===== src/rtl/cic_rate_sequencer_if.sv =====
// rtl/cic_rate_sequencer_if.sv - control, gating and CIC-side signals of the rate sequencer
interface cic_rate_sequencer_if #(
    parameter int MSET_WIDTH = 9
) ();
    logic                  cfg_valid;
    logic [MSET_WIDTH-1:0] cfg_msetting;
    logic                  cfg_ready;
    logic                  cfg_err;
    logic                  up_s_axis_tvalid;
    logic                  up_s_axis_tready;
    logic                  cic_s_axis_tvalid;
    logic                  cic_s_axis_tready;
    logic                  cic_m_axis_tvalid;
    logic [MSET_WIDTH-1:0] msetting;
    logic                  cic_sync_reset;
    logic                  busy;
    logic                  drain_timeout;

    modport slave (
        input  cfg_valid, cfg_msetting, up_s_axis_tvalid, cic_s_axis_tready, cic_m_axis_tvalid,
        output cfg_ready, cfg_err, up_s_axis_tready, cic_s_axis_tvalid, msetting,
               cic_sync_reset, busy, drain_timeout
    );

    modport master (
        output cfg_valid, cfg_msetting, up_s_axis_tvalid, cic_s_axis_tready, cic_m_axis_tvalid,
        input  cfg_ready, cfg_err, up_s_axis_tready, cic_s_axis_tvalid, msetting,
               cic_sync_reset, busy, drain_timeout
    );
endinterface


===== src/rtl/cic_rate_sequencer.sv =====
// rtl/cic_rate_sequencer.sv - drains, resets and re-settles a CIC decimator around an msetting change
module cic_rate_sequencer #(
    parameter int MSET_WIDTH    = 9,
    parameter int MIN_MSET      = 1,
    parameter int MAX_MSET      = 256,
    parameter int DEFAULT_MSET  = 256,
    parameter int DRAIN_CYCLES  = 32,
    parameter int DRAIN_TIMEOUT = 1024,
    parameter int RESET_CYCLES  = 4,
    parameter int SETTLE_CYCLES = 4
) (
    input  logic                clk,
    input  logic                async_reset_n,
    cic_rate_sequencer_if.slave bus
);
    localparam int MW1    = MSET_WIDTH + 1;
    localparam int IDLE_W = $clog2(DRAIN_CYCLES + 1);
    localparam int TOT_W  = $clog2(DRAIN_TIMEOUT + 1);
    localparam int PH_W   = $clog2(((RESET_CYCLES > SETTLE_CYCLES) ? RESET_CYCLES : SETTLE_CYCLES) + 1);

    typedef enum logic [1:0] {S_RESET, S_SETTLE, S_IDLE, S_DRAIN} state_t;

    state_t                r_state, w_state_nx;
    logic [IDLE_W-1:0]     r_idle_cnt, w_idle_cnt_nx;
    logic [TOT_W-1:0]      r_tot_cnt, w_tot_cnt_nx;
    logic [PH_W-1:0]       r_ph_cnt, w_ph_cnt_nx;
    logic [MSET_WIDTH-1:0] r_pending, w_pending_nx;
    logic [MSET_WIDTH-1:0] r_msetting, w_msetting_nx;
    logic                  r_cfg_err, w_cfg_err_nx;
    logic                  r_drain_timeout, w_drain_timeout_nx;
    logic                  r_cfg_ready;
    logic                  r_pass;
    logic                  r_busy;
    logic                  r_sync_reset;
    logic [MW1-1:0]        w_req;

    assign w_req = {1'b0, bus.cfg_msetting};

    always_comb begin
        w_state_nx         = r_state;
        w_idle_cnt_nx      = r_idle_cnt;
        w_tot_cnt_nx       = r_tot_cnt;
        w_ph_cnt_nx        = r_ph_cnt;
        w_pending_nx       = r_pending;
        w_msetting_nx      = r_msetting;
        w_cfg_err_nx       = 1'b0;
        w_drain_timeout_nx = r_drain_timeout;
        case (r_state)
            S_RESET: begin
                if (r_ph_cnt == PH_W'(RESET_CYCLES - 1)) begin
                    w_state_nx  = S_SETTLE;
                    w_ph_cnt_nx = '0;
                end else begin
                    w_ph_cnt_nx = (r_ph_cnt == '1) ? r_ph_cnt : r_ph_cnt + 1'b1;
                end
            end
            S_SETTLE: begin
                if (r_ph_cnt == PH_W'(SETTLE_CYCLES - 1)) begin
                    w_state_nx  = S_IDLE;
                    w_ph_cnt_nx = '0;
                end else begin
                    w_ph_cnt_nx = (r_ph_cnt == '1) ? r_ph_cnt : r_ph_cnt + 1'b1;
                end
            end
            S_IDLE: begin
                if (bus.cfg_valid && r_cfg_ready) begin
                    if (w_req < MW1'(MIN_MSET) || w_req > MW1'(MAX_MSET)) begin
                        w_cfg_err_nx = 1'b1;
                    end else if (bus.cfg_msetting == r_msetting) begin
                        w_drain_timeout_nx = 1'b0;
                    end else begin
                        w_pending_nx       = bus.cfg_msetting;
                        w_drain_timeout_nx = 1'b0;
                        w_state_nx         = S_DRAIN;
                        w_idle_cnt_nx      = '0;
                        w_tot_cnt_nx       = '0;
                    end
                end
            end
            S_DRAIN: begin
                // The idle-output exit wins when both exits coincide, so no timeout is flagged.
                if (!bus.cic_m_axis_tvalid && r_idle_cnt == IDLE_W'(DRAIN_CYCLES - 1)) begin
                    w_state_nx    = S_RESET;
                    w_ph_cnt_nx   = '0;
                    w_msetting_nx = r_pending;
                end else if (r_tot_cnt == TOT_W'(DRAIN_TIMEOUT - 1)) begin
                    w_state_nx         = S_RESET;
                    w_ph_cnt_nx        = '0;
                    w_msetting_nx      = r_pending;
                    w_drain_timeout_nx = 1'b1;
                end else begin
                    w_idle_cnt_nx = bus.cic_m_axis_tvalid ? '0 :
                                    ((r_idle_cnt == '1) ? r_idle_cnt : r_idle_cnt + 1'b1);
                    w_tot_cnt_nx  = (r_tot_cnt == '1) ? r_tot_cnt : r_tot_cnt + 1'b1;
                end
            end
            default: begin
                w_state_nx  = S_RESET;
                w_ph_cnt_nx = '0;
            end
        endcase
    end

    // Status outputs are registered from the next state so they line up with r_state.
    always_ff @(posedge clk or negedge async_reset_n) begin
        if (!async_reset_n) begin
            r_state         <= S_RESET;
            r_idle_cnt      <= '0;
            r_tot_cnt       <= '0;
            r_ph_cnt        <= '0;
            r_pending       <= MSET_WIDTH'(DEFAULT_MSET);
            r_msetting      <= MSET_WIDTH'(DEFAULT_MSET);
            r_cfg_err       <= 1'b0;
            r_drain_timeout <= 1'b0;
            r_cfg_ready     <= 1'b0;
            r_pass          <= 1'b0;
            r_busy          <= 1'b1;
            r_sync_reset    <= 1'b1;
        end else begin
            r_state         <= w_state_nx;
            r_idle_cnt      <= w_idle_cnt_nx;
            r_tot_cnt       <= w_tot_cnt_nx;
            r_ph_cnt        <= w_ph_cnt_nx;
            r_pending       <= w_pending_nx;
            r_msetting      <= w_msetting_nx;
            r_cfg_err       <= w_cfg_err_nx;
            r_drain_timeout <= w_drain_timeout_nx;
            r_cfg_ready     <= (w_state_nx == S_IDLE);
            r_pass          <= (w_state_nx == S_IDLE);
            r_busy          <= (w_state_nx != S_IDLE);
            r_sync_reset    <= (w_state_nx == S_RESET);
        end
    end

    assign bus.cic_s_axis_tvalid = bus.up_s_axis_tvalid & r_pass;
    assign bus.up_s_axis_tready  = bus.cic_s_axis_tready & r_pass;
    assign bus.cfg_ready         = r_cfg_ready;
    assign bus.cfg_err           = r_cfg_err;
    assign bus.msetting          = r_msetting;
    assign bus.cic_sync_reset    = r_sync_reset;
    assign bus.busy              = r_busy;
    assign bus.drain_timeout     = r_drain_timeout;
endmodule


===== src/flat_wrapper.sv =====
// flat-port wrapper written by rule: the top's interface ports become plain ports
module cic_rate_sequencer_flat 
#(
    parameter int MSET_WIDTH    = 9,
    parameter int MIN_MSET      = 1,
    parameter int MAX_MSET      = 256,
    parameter int DEFAULT_MSET  = 256,
    parameter int DRAIN_CYCLES  = 32,
    parameter int DRAIN_TIMEOUT = 1024,
    parameter int RESET_CYCLES  = 4,
    parameter int SETTLE_CYCLES = 4
)
  (clk, async_reset_n, bus_cfg_valid, bus_cfg_msetting, bus_up_s_axis_tvalid, bus_cic_s_axis_tready, bus_cic_m_axis_tvalid, bus_cfg_ready, bus_cfg_err, bus_up_s_axis_tready, bus_cic_s_axis_tvalid, bus_msetting, bus_cic_sync_reset, bus_busy, bus_drain_timeout);
  cic_rate_sequencer_if #(.MSET_WIDTH(MSET_WIDTH)) bus_i ();
  input  logic clk;
  input  logic async_reset_n;
  input wire logic [$bits(bus_i.cfg_valid)-1:0] bus_cfg_valid;
  input wire logic [$bits(bus_i.cfg_msetting)-1:0] bus_cfg_msetting;
  input wire logic [$bits(bus_i.up_s_axis_tvalid)-1:0] bus_up_s_axis_tvalid;
  input wire logic [$bits(bus_i.cic_s_axis_tready)-1:0] bus_cic_s_axis_tready;
  input wire logic [$bits(bus_i.cic_m_axis_tvalid)-1:0] bus_cic_m_axis_tvalid;
  output wire logic [$bits(bus_i.cfg_ready)-1:0] bus_cfg_ready;
  output wire logic [$bits(bus_i.cfg_err)-1:0] bus_cfg_err;
  output wire logic [$bits(bus_i.up_s_axis_tready)-1:0] bus_up_s_axis_tready;
  output wire logic [$bits(bus_i.cic_s_axis_tvalid)-1:0] bus_cic_s_axis_tvalid;
  output wire logic [$bits(bus_i.msetting)-1:0] bus_msetting;
  output wire logic [$bits(bus_i.cic_sync_reset)-1:0] bus_cic_sync_reset;
  output wire logic [$bits(bus_i.busy)-1:0] bus_busy;
  output wire logic [$bits(bus_i.drain_timeout)-1:0] bus_drain_timeout;
  assign bus_i.cfg_valid = bus_cfg_valid;
  assign bus_i.cfg_msetting = bus_cfg_msetting;
  assign bus_i.up_s_axis_tvalid = bus_up_s_axis_tvalid;
  assign bus_i.cic_s_axis_tready = bus_cic_s_axis_tready;
  assign bus_i.cic_m_axis_tvalid = bus_cic_m_axis_tvalid;
  assign bus_cfg_ready = bus_i.cfg_ready;
  assign bus_cfg_err = bus_i.cfg_err;
  assign bus_up_s_axis_tready = bus_i.up_s_axis_tready;
  assign bus_cic_s_axis_tvalid = bus_i.cic_s_axis_tvalid;
  assign bus_msetting = bus_i.msetting;
  assign bus_cic_sync_reset = bus_i.cic_sync_reset;
  assign bus_busy = bus_i.busy;
  assign bus_drain_timeout = bus_i.drain_timeout;
  cic_rate_sequencer #(.MSET_WIDTH(MSET_WIDTH), .MIN_MSET(MIN_MSET), .MAX_MSET(MAX_MSET), .DEFAULT_MSET(DEFAULT_MSET), .DRAIN_CYCLES(DRAIN_CYCLES), .DRAIN_TIMEOUT(DRAIN_TIMEOUT), .RESET_CYCLES(RESET_CYCLES), .SETTLE_CYCLES(SETTLE_CYCLES)) u_core (.clk(clk), .async_reset_n(async_reset_n), .bus(bus_i));
endmodule

===== config.mk =====
export PLATFORM = ihp-sg13g2
export DESIGN_NAME = cic_rate_sequencer_flat
export DESIGN_NICKNAME = d
export VERILOG_FILES = /design/src/rtl/cic_rate_sequencer_if.sv /design/src/rtl/cic_rate_sequencer.sv /design/src/flat_wrapper.sv
export SDC_FILE = /design/constraint.sdc
export NUM_CORES = 1
export LEC_CHECK = 0
export BUFFER_PORTS_ARGS = -buffer_cell sg13g2_buf_4
export CAP_MARGIN = 0
export CORE_ASPECT_RATIO = 0.7
export CORE_MARGIN = 18
export CORE_UTILIZATION = 57
export DETAILED_ROUTE_END_ITERATION = 8
export GPL_TIMING_DRIVEN = 0
export HOLD_SLACK_MARGIN = 0.12
export PLACE_DENSITY = 0.9
export SLEW_MARGIN = 5
export SYNTH_ARGS = -nofsm -noshare
export SYNTH_HDL_FRONTEND = slang
export SYNTH_SLANG_ARGS = --single-unit
export TNS_END_PERCENT = 50

===== constraint.sdc =====
create_clock -name clk -period 1.7 [get_ports clk]
set_clock_uncertainty 0.05 [all_clocks]
set_input_delay 0.085 -clock clk [delete_from_list [all_inputs] [get_ports clk]]
set_output_delay 0.085 -clock clk [all_outputs]
set_load 0.01 [all_outputs]

==> metrics.yaml, run 1 <==
cells_and_area:
  syn_to_final_growth_pct: 22.89
  final_common_cell: "dfrbpq_1"
  drive_gt1_frac: 0.1853
  nets: 300
  antennaDiodeCount: 0
  layout_common_cells: "dfrbpq_1, buf_4, buf_1, mux2_1, nor2_1"
  design_area_mm2: 0.004997
critical_path:
  critPathLaunchType: "input pin"
  rrSetupSlack_ns: 0.12
  crit_fanout: 8
  worstPathRequired_ns: 1.76
  crit_arrival_ns: 1.68
  worstSetupPathType: "input pin to register"
  cp-end-kind: "register"
die:
  rows: 18
  dieArea_mm2: 0.01461
  ioPinCount: 31
  core-area_mm2: 0.006826
  start_util: 0.5957
  taps: 0
  dieWidth_um: 137.0
  fp.dieH_um: 106.7
synthesis:
  synth_mux_area_frac: 0.08478
  avgSynthCellArea_um2: 19.09
  synth_comb_area_leader: "simple AND/OR/NAND/NOR gates"
  yosys_warnings: 1
  ys_seq_elements: 45
  yosys.cell_types.count: 31
  synth_compound_area_frac: 0.08344
  syn_nets: 228
  yosys.area.top_type: "dfrbpq_1"
  seq_area_frac_synth: 0.5422
  synth_top_area_share: 0.5422
  synth-xor-area-share: 0.05712
  netlist_area_mm2: 0.004066
  synthesis.instances: 213
  synthSimpleGateAreaFrac: 0.1812
  netlist_top_cells_area: "dfrbpq_1, mux2_1, xnor2_1"
timing:
  layout_min_cycle_time_ns: 1.618
  drv_fanout: 0
  tightestPinTransition_ns: 0.2940
  setup_viol: 0
  whs_ns: 0.1955
  rsz0062_at_grt: "false"
  clock.fmax_mhz: 618.1
  drv_slew: 0
  period_share: 0.9517
  hold_viol: 0
  slew_headroom: 0.8827
global_routing:
  grt_pass1_wl_mm: 12.03
  antenna_found_initial: 0
  grt-ovfl-total: 0
  grt_usage: 0.07528
  grt_max_degree: 9
  grt_pass1_vias: 1856
routing:
  wirelength_mm: 7.452
  vias: 1779
  wl_per_cell_um: 26.06
  dr.pass1.iters: 4
  ant_nets: 0
  avgViaCountPerCell: 6.220
  drc_errors: 0
  detail_route.iter0.violations: 143
worst_hold_path:
  hold_class: "input pin to register"
power_and_ir_drop:
  p_leak_uw: 0.1532
  power_density_mw_per_mm2: 490.2
  peakVddDrop_mv: 4.064
placed_design:
  gp_congestion: 0.5398
  portBuffers: 30
  dp_hpwl_mm: 5.374
  placed_cell_area_mm2: 0.004618
clocking:
  clockBufferDepth: 2
  cts_tree: "done"
  clock_latency_ns: 0.23
  clockRootBuffer: "buf_4"
  cts.clk_slew.worst_paths_ns: 0.04
  htreeDepth: 3
  cts_buffers: 9
  clock-sinks: 45
status:
  status: "completed"
flow_run:
  max-cap-violations: 0
==> registers in the layout, indices dropped and copies added (netlist names) <==
name / flops
u_core.r_idle_cnt: 6
u_core.bus.drain_timeout: 1
u_core.bus.cic_sync_reset: 1
u_core.r_pending: 9
u_core.bus.cfg_ready: 1
u_core.bus.cfg_err: 1
u_core.bus.busy: 1
u_core.r_ph_cnt: 3
u_core.r_state: 2
u_core.bus.msetting: 9
u_core.r_tot_cnt: 11
==> where the power goes <==
part / internal (µW) / switching [µW]
sequential: 1610 / 92.6
clock: 200 / 224
combinational: 163 / 156
total: 1980 / 473
==> critical path: stages <==
cell and delay, ns:
dlygate4sd3_1 0.37, buf_4 0.09, xnor2_1 0.11, nor4_2 0.20, nand4_1 0.15, buf_4 0.13, and2_1 0.09, buf_8 0.08
buf_16 0.07, buf_2 0.13, mux2_1 0.16
==> per-stage QoR <==
stage / setup WS, ns / power, µW / setup TNS (ns) / utilization / instances
final: 0.08217 / 2449 / 0 / 0.7321 / 286
after CTS: 0.06314 / 2454 / 0 / 0.7249 / 282
after global placement: 0.2385 / 1992 / 0 / 0.6595 / 243
after global routing: 0.004444 / 2545 / 0 / 0.7321 / 286
after detailed placement: -0.08124 / 2018 / -0.4609 / 0.6765 / 259
after floorplan: 0.4582 / 1906 / 0 / - / 213
==> cell type report <==
type | count | area (µm²)
Fill cell | 289 | 1829
Clock inverter | 3 | 16.33
Buffer | 9 | 145.2
Multi-Input combinational cell | 146 | 1664
Inverter | 13 | 70.76
Sequential cell | 45 | 2205
Timing Repair Buffer | 61 | 765.7
Clock buffer | 9 | 130.6
==> kinds of logic (layout without fill, tap and decap cells) <==
| kind of cell | count (synthesis) | in the layout |
|---|---|---|
| compound gates | 33 | 33 |
| buf+inv | 22 | 95 |
| flops | 45 | 45 |
| simple gates | 78 | 78 |
| xor+xnor | 16 | 16 |
| mux | 19 | 19 |
==> synth_stat cells (all sizes together) <==
library cell	count
a21o	2
a21oi	12
a221oi	6
and2	6
and3	1
and4	1
buf	9
dfrbpq	45
inv	13
mux2	19
nand2	10
nand2b	3
nand3	4
nand3b	1
nand4	5
nor2	17
nor2b	3
nor3	10
nor4	9
o21ai	13
or2	5
or3	1
or4	2
xnor2	10
xor2	6
==> repair_timing <==
action                                  CTS  global route
gates resized for setup                   2             3
hold buffers                             11             0
endpoints found under the hold margin    12             0
endpoints found under the setup margin    7            26
pin swaps                                 0             2
setup buffers                             0             4
==> layer usage <==
metal   GRT usage  vias up  routed length (µm)
Metal5          0        -                   0
Metal4          0        0                 236
Metal3     0.1242       42                3465
Metal2     0.1867      809                3750
Metal1          -      928                   -
==> final timing paths <==
check / endpoint / startpoint / cells after the start
worst max-delay path: u_core.r_pending[8] / bus_cfg_msetting[8] / 11
worst max register to register: u_core.r_pending[8] / u_core.r_state[0] / 10
max in group asynchronous: u_core.r_idle_cnt[2] / async_reset_n / 4
min in group asynchronous: u_core.r_state[0] / async_reset_n / 3
worst min register to register: u_core.bus.drain_timeout / u_core.bus.drain_timeout / 2
worst min-delay path: u_core.r_idle_cnt[0] / bus_cic_m_axis_tvalid / 4
No activity file was read; power rests on OpenSTA's default activity.
==> run 2: changes to the inputs <==
CORE_ASPECT_RATIO = unset   (was 0.7)
CTS_BUF_LIST = sg13g2_buf_4 sg13g2_buf_8 sg13g2_buf_16   (was unset)
==> metrics.yaml, run 2 (same netlist as run 1, synthesis figures left out) <==
clocking:
  cts.clk_slew.worst_paths_ns: 0.04  # about the same
  clock_latency_ns: 0.23  # about the same
  cts_buffers: 9  # unchanged
  clockRootBuffer: "buf_4"
  cts_tree: "done"
  htreeDepth: 3  # unchanged
  clockBufferDepth: 2  # unchanged
  clock-sinks: 45  # unchanged
cells_and_area:
  antennaDiodeCount: 0  # unchanged
  syn_to_final_growth_pct: 22.45
  final_common_cell: "dfrbpq_1"
  finalCoreUtilization: 0.7127  # -0.01933
  regMostFlops: "u_core.r_tot_cnt"
  layout_common_cells: "dfrbpq_1, buf_4, buf_1"
  largest_reg_flops: 11  # unchanged
  drive_gt1_frac: 0.1825  # -0.002859
  nets: 299  # -0.33%
timing:
  setup_viol: 0  # unchanged
  drv_slew: 0  # unchanged
  clock.fmax_mhz: 611.2  # -1.1%
  tightestPinTransition_ns: 0.2744  # -0.01964 ns
  rsz0062_at_grt: "false"
  drv_fanout: 0  # unchanged
  hold_viol: 0  # unchanged
  slew_headroom: 0.8906  # +0.007832
  layout_min_cycle_time_ns: 1.636  # +0.01821 ns
  period_share: 0.9624  # +0.01071
  setup_ws_ns: 0.06396  # -0.01821 ns
power_and_ir_drop:
  p_leak_uw: 0.1682  # +9.8%
  pwr-share-seq: 0.696  # about the same
  power_density_mw_per_mm2: 492.1  # +0.40%
  cellInternalPower_uw: 1975  # about the same
  switching_power_uw: 475.3  # +0.50%
  peakVddDrop_mv: 6.702  # +65%
  switching_share: 0.1940  # +0.0008806
  comb_power_share: 0.128  # -0.002
  totalPowerFinal_uw: 2450  # about the same
  p_clk_frac: 0.176  # +0.003
routing:
  drc_errors: 0  # unchanged
  wl_per_cell_um: 25.61  # -1.7%
  avgViaCountPerCell: 6.263  # +0.69%
  wirelength_mm: 7.298  # -2.1%
  ant_nets: 0  # unchanged
  detail_route.iter0.violations: 65  # -55%
  vias: 1785  # +0.34%
  dr.pass1.iters: 4  # unchanged
flow_run:
  max-cap-violations: 0  # unchanged
critical_path:
  worstPathRequired_ns: 1.76  # about the same
  critPathLaunchType: "input pin"
  crit_start: "bus_cfg_msetting[8]"
  rr_startpoint: "u_core.r_tot_cnt[8]"
  worstSetupPathType: "input pin to register"
  ff2ff_path_depth: 7  # -3
  crit_fanout: 8  # unchanged
  crit_arrival_ns: 1.70  # +0.02 ns
  cp-end-kind: "register"
  rrSetupSlack_ns: 0.11  # about the same
die:
  fp.dieH_um: 120.5  # +13%
  ioPinCount: 31  # unchanged
  start_util: 0.5821  # -0.01362
  core-area_mm2: 0.006985  # +2.3%
  taps: 0  # unchanged
  rows: 22  # +4
  dieArea_mm2: 0.01451  # -0.67%
  dieWidth_um: 120.5  # -12%
placed_design:
  dp_hpwl_mm: 5.360  # -0.27%
  gp_congestion: 0.5027  # -6.9%
  pre_cts_slack_ns: -0.02781  # +0.05343 ns
  portBuffers: 30  # unchanged
global_routing:
  grt_usage: 0.07314  # -0.002141
  grt_pass1_wl_mm: 11.40  # -5.3%
  antenna_found_initial: 0  # unchanged
  grt-ovfl-total: 0  # unchanged
  grt_pass1_vias: 1777  # -4.3%
  grt_max_degree: 9  # unchanged
status:
  status: "completed"
worst_hold_path:
  hold_class: "input pin to async pin"
-- run 2: through the flow --
step	hold WS [ns]	setup TNS [ns]	area, µm²	instances
after global routing	0.1286	0	4979	285
final	0.1372	0	4979	285
after global placement	0.2248	0	4502	243
after detailed placement	0.2296	-0.1419	4618	259
after floorplan	0.1320	0	4066	213
after CTS	0.1348	0	4930	281
-- run 2: worst paths after layout --
path                                       endpoint
hold reg to reg            u_core.bus.drain_timeout
min in group clk                u_core.r_tot_cnt[8]
setup reg to reg             u_core.bus.msetting[8]
max in group asynchronous      u_core.r_tot_cnt[10]
hold / removal                  u_core.r_pending[1]
setup / recovery                u_core.r_pending[7]
-- run 2: cell type report --
type	count	area, µm²
plain buffers	9	137.9
clock buffers	9	130.6
clock inverters	3	16.33
fillers	280	2007
inverters	13	70.76
multi-input cells	146	1664
flip-flops and latches	45	2205
repair buffers	60	754.8
-- run 2: critical path, stage by stage --
cell and delay, ns:
dlygate4sd3_1 0.36, buf_4 0.08, xnor2_1 0.11, nor4_2 0.16, nand4_1 0.14, buf_1 0.18
and2_1 0.12, buf_8 0.08, buf_16 0.07, buf_2 0.14, mux2_1 0.16
-- run 2: layer usage --
metal | wire length, µm | share of wire | vias to the layer above | global-route usage
Metal1 | - | - | 926 | -
Metal2 | 4005 | 0.55 | 837 | 0.1874
Metal3 | 3105 | 0.43 | 22 | 0.1121
Metal4 | 188 | 0.026 | 0 | 0.002318
Metal5 | 0 | 0 | - | 0
-- run 2: what timing repair did --
| action | CTS | global route |
|---|---|---|
| hold buffers | 10 | 0 |
| gates resized for setup | 1 | 2 |
| pin swaps | 0 | 1 |
| setup buffers | 0 | 4 |
| endpoints found under the hold margin | 10 | 0 |
| setup endpoints to repair | 6 | 23 |
-- run 2: power groups by stage --
stage	combinational (µW)	sequential (µW)	clock (µW)
2_1_floorplan	207	1700	0
3_3_place_gp	280	1710	0
3_5_place_dp	298	1720	0
4_1_cts	313	1710	437
5_1_grt	347	1720	478
6_report	313	1710	431
==> run 3: changes to the inputs <==
REMOVE_ABC_BUFFERS = 1   (was unset)
SLEW_MARGIN = 15   (was 5)
==> metrics.yaml, run 3 (same netlist as run 1, synthesis figures left out) <==
die:
  fp.dieH_um: 120.5  # unchanged
  ioPinCount: 31  # unchanged
  dieArea_mm2: 0.01451  # unchanged
  core-area_mm2: 0.006985  # unchanged
  start_util: 0.5821  # unchanged
  rows: 22  # unchanged
  taps: 0  # unchanged
  dieWidth_um: 120.5  # unchanged
global_routing:
  grt_pass1_wl_mm: 11.74  # +3.0%
  antenna_found_initial: 0  # unchanged
  grt_usage: 0.07421  # +0.001077
  grt_pass1_vias: 1793  # +0.90%
  grt-ovfl-total: 0  # unchanged
  grt_max_degree: 9  # unchanged
cells_and_area:
  nFillCells: 309  # +10%
  final_common_cell: "dfrbpq_1"
  fin_cells: 279  # -2.1%
  nets: 293  # -2.0%
  syn_to_final_growth_pct: 19.99
  largest_reg_flops: 11  # unchanged
  antennaDiodeCount: 0  # unchanged
  layout_common_cells: "dfrbpq_1, buf_4, mux2_1"
  regMostFlops: "u_core.r_tot_cnt"
  register_area_mm2: 0.002205  # unchanged
  drive_gt1_frac: 0.1756  # -0.006829
  multi_input_area_mm2: 0.001653  # -0.65%
  design_area_mm2: 0.004879  # -2.0%
power_and_ir_drop:
  peakVddDrop_mv: 6.493  # -3.1%
  power_density_mw_per_mm2: 501.8  # +2.0%
  p_leak_uw: 0.1694  # +0.70%
critical_path:
  ff2ff_path_depth: 8  # +1
  crit_family: "buffers and inverters"
  rr_startpoint: "u_core.r_state[1]"
  worst-path-stages: 9  # -2
  crit_buf_inv: 4  # -2
  crit_arrival_ns: 1.68  # -0.02 ns
  crit_fanout: 8  # unchanged
  crit_start: "bus_cfg_msetting[8]"
  max_stage_delay_ns: 0.36  # about the same
  cpMaxStageDelayCell: "dlygate4sd3_1"
  critPathLaunchType: "input pin"
  rrSetupSlack_ns: 0.12  # about the same
  r2r-end: "u_core.r_pending[1]"
  cp_cell_sequence: "dlygate4sd3_1, buf_4, xnor2_1, nor4_1, nand4_1, and2_1, buf_8, buf_2, mux2_1"
  critPathCapture: "u_core.r_pending[3]"
  worstSetupPathType: "input pin to register"
  cp-end-kind: "register"
  worstPathRequired_ns: 1.76  # about the same
timing:
  drv_slew: 0  # unchanged
  clock.fmax_mhz: 619.0  # +1.3%
  period_share: 0.9503  # -0.01213
  slew_headroom: 0.9013  # +0.01070
  hold_viol: 0  # unchanged
  setup_viol: 0  # unchanged
  tightestPinTransition_ns: 0.2476  # -0.02683 ns
  whs_ns: 0.1640  # +0.02681 ns
  drv_fanout: 0  # unchanged
  rsz0062_at_grt: "false"
  layout_min_cycle_time_ns: 1.615  # -0.02062 ns
clocking:
  clockRootBuffer: "buf_4"
  clockBufferDepth: 2  # unchanged
  clock-sinks: 45  # unchanged
  htreeDepth: 3  # unchanged
  clock_latency_ns: 0.23  # about the same
  cts_buffers: 9  # unchanged
  cts_tree: "done"
  cts.clk_slew.worst_paths_ns: 0.04  # about the same
placed_design:
  dp_cells: 252  # -2.7%
  gp_congestion: 0.4468  # -11%
  portBuffers: 30  # unchanged
  placed_cell_area_mm2: 0.004494  # -2.7%
  dp_hpwl_mm: 5.151  # -3.9%
routing:
  vias: 1794  # +0.50%
  routed-wl-metal3_mm: 2.847  # -8.3%
  metal4_length_um: 552  # +190%
  drc_errors: 0  # unchanged
  avgViaCountPerCell: 6.430  # +2.7%
  drt-metal2-wl_mm: 4.225  # +5.5%
  dr.pass1.iters: 4  # unchanged
  ant_nets: 0  # unchanged
  wirelength_mm: 7.624  # +4.5%
  wl_per_cell_um: 27.33  # +6.7%
  highest_layer: "Metal4"
  detail_route.iter0.violations: 151  # +130%
flow_run:
  max-cap-violations: 0  # unchanged
worst_hold_path:
  hold_class: "input pin to async pin"
status:
  status: "completed"
run 3: cell type report:
type,instances,share of cell area
repair buffers,63,0.1647
clock inverters,3,0.003347
inverters,13,0.01450
multi-input cells,146,0.3388
clock buffers,9,0.02678
flip-flops and latches,45,0.4518
run 3: power breakdown:
part           total, µW  internal, µW  switching [µW]
registers           1700          1610            90.7
clock network        429           200             229
logic                315           159             156
run 3: worst min-delay path by stage:
stage                             startpoint                  endpoint  cells after the start
floorplan                      async_reset_n           u_core.bus.busy                      0
global placement    u_core.bus.drain_timeout  u_core.bus.drain_timeout                      2
detailed placement  u_core.bus.drain_timeout  u_core.bus.drain_timeout                      2
CTS                            bus_cfg_valid      u_core.r_idle_cnt[1]                      4
global route                   async_reset_n         u_core.r_state[1]                      2
finish                         async_reset_n         u_core.r_state[1]                      2
run 3: worst reg2reg max path, stage by stage, from the launching register on:
cell and delay [ns]:
dfrbpq_1 0.19, buf_2 0.12, nand4_1 0.22, nor3_2 0.16, buf_4 0.15, and2_1 0.17, buf_8 0.13, buf_4 0.12
mux2_1 0.17
run 3: what timing repair did:
action / 4_1_cts / 5_1_grt
pin swaps: 3 / 3
setup buffers: 3 / 2
hold buffers: 10 / 0
endpoints found under the setup margin: 17 / 19
gates cloned: 0 / 0
gates resized for setup: 4 / 7
endpoints found under the hold margin: 10 / 0
run 3: per-stage QoR:
stage                       util  total power [µW]  setup TNS, ns  worst slack, ns
after floorplan                -              1903              0           0.2687
after global placement    0.6247              1988         -1.062         -0.07234
after detailed placement  0.6434              2016         -1.859          -0.2304
after CTS                 0.6925              2449              0         0.006748
after global routing      0.6984              2555              0          0.01036
final                     0.6984              2448              0          0.08457
run 3: per-layer routing:
metal | GRT usage | vias to the layer above
Metal1 | - | 914
Metal2 | 0.2106 | 796
Metal3 | 0.1001 | 84
Metal4 | 0 | 0
Metal5 | 0 | -
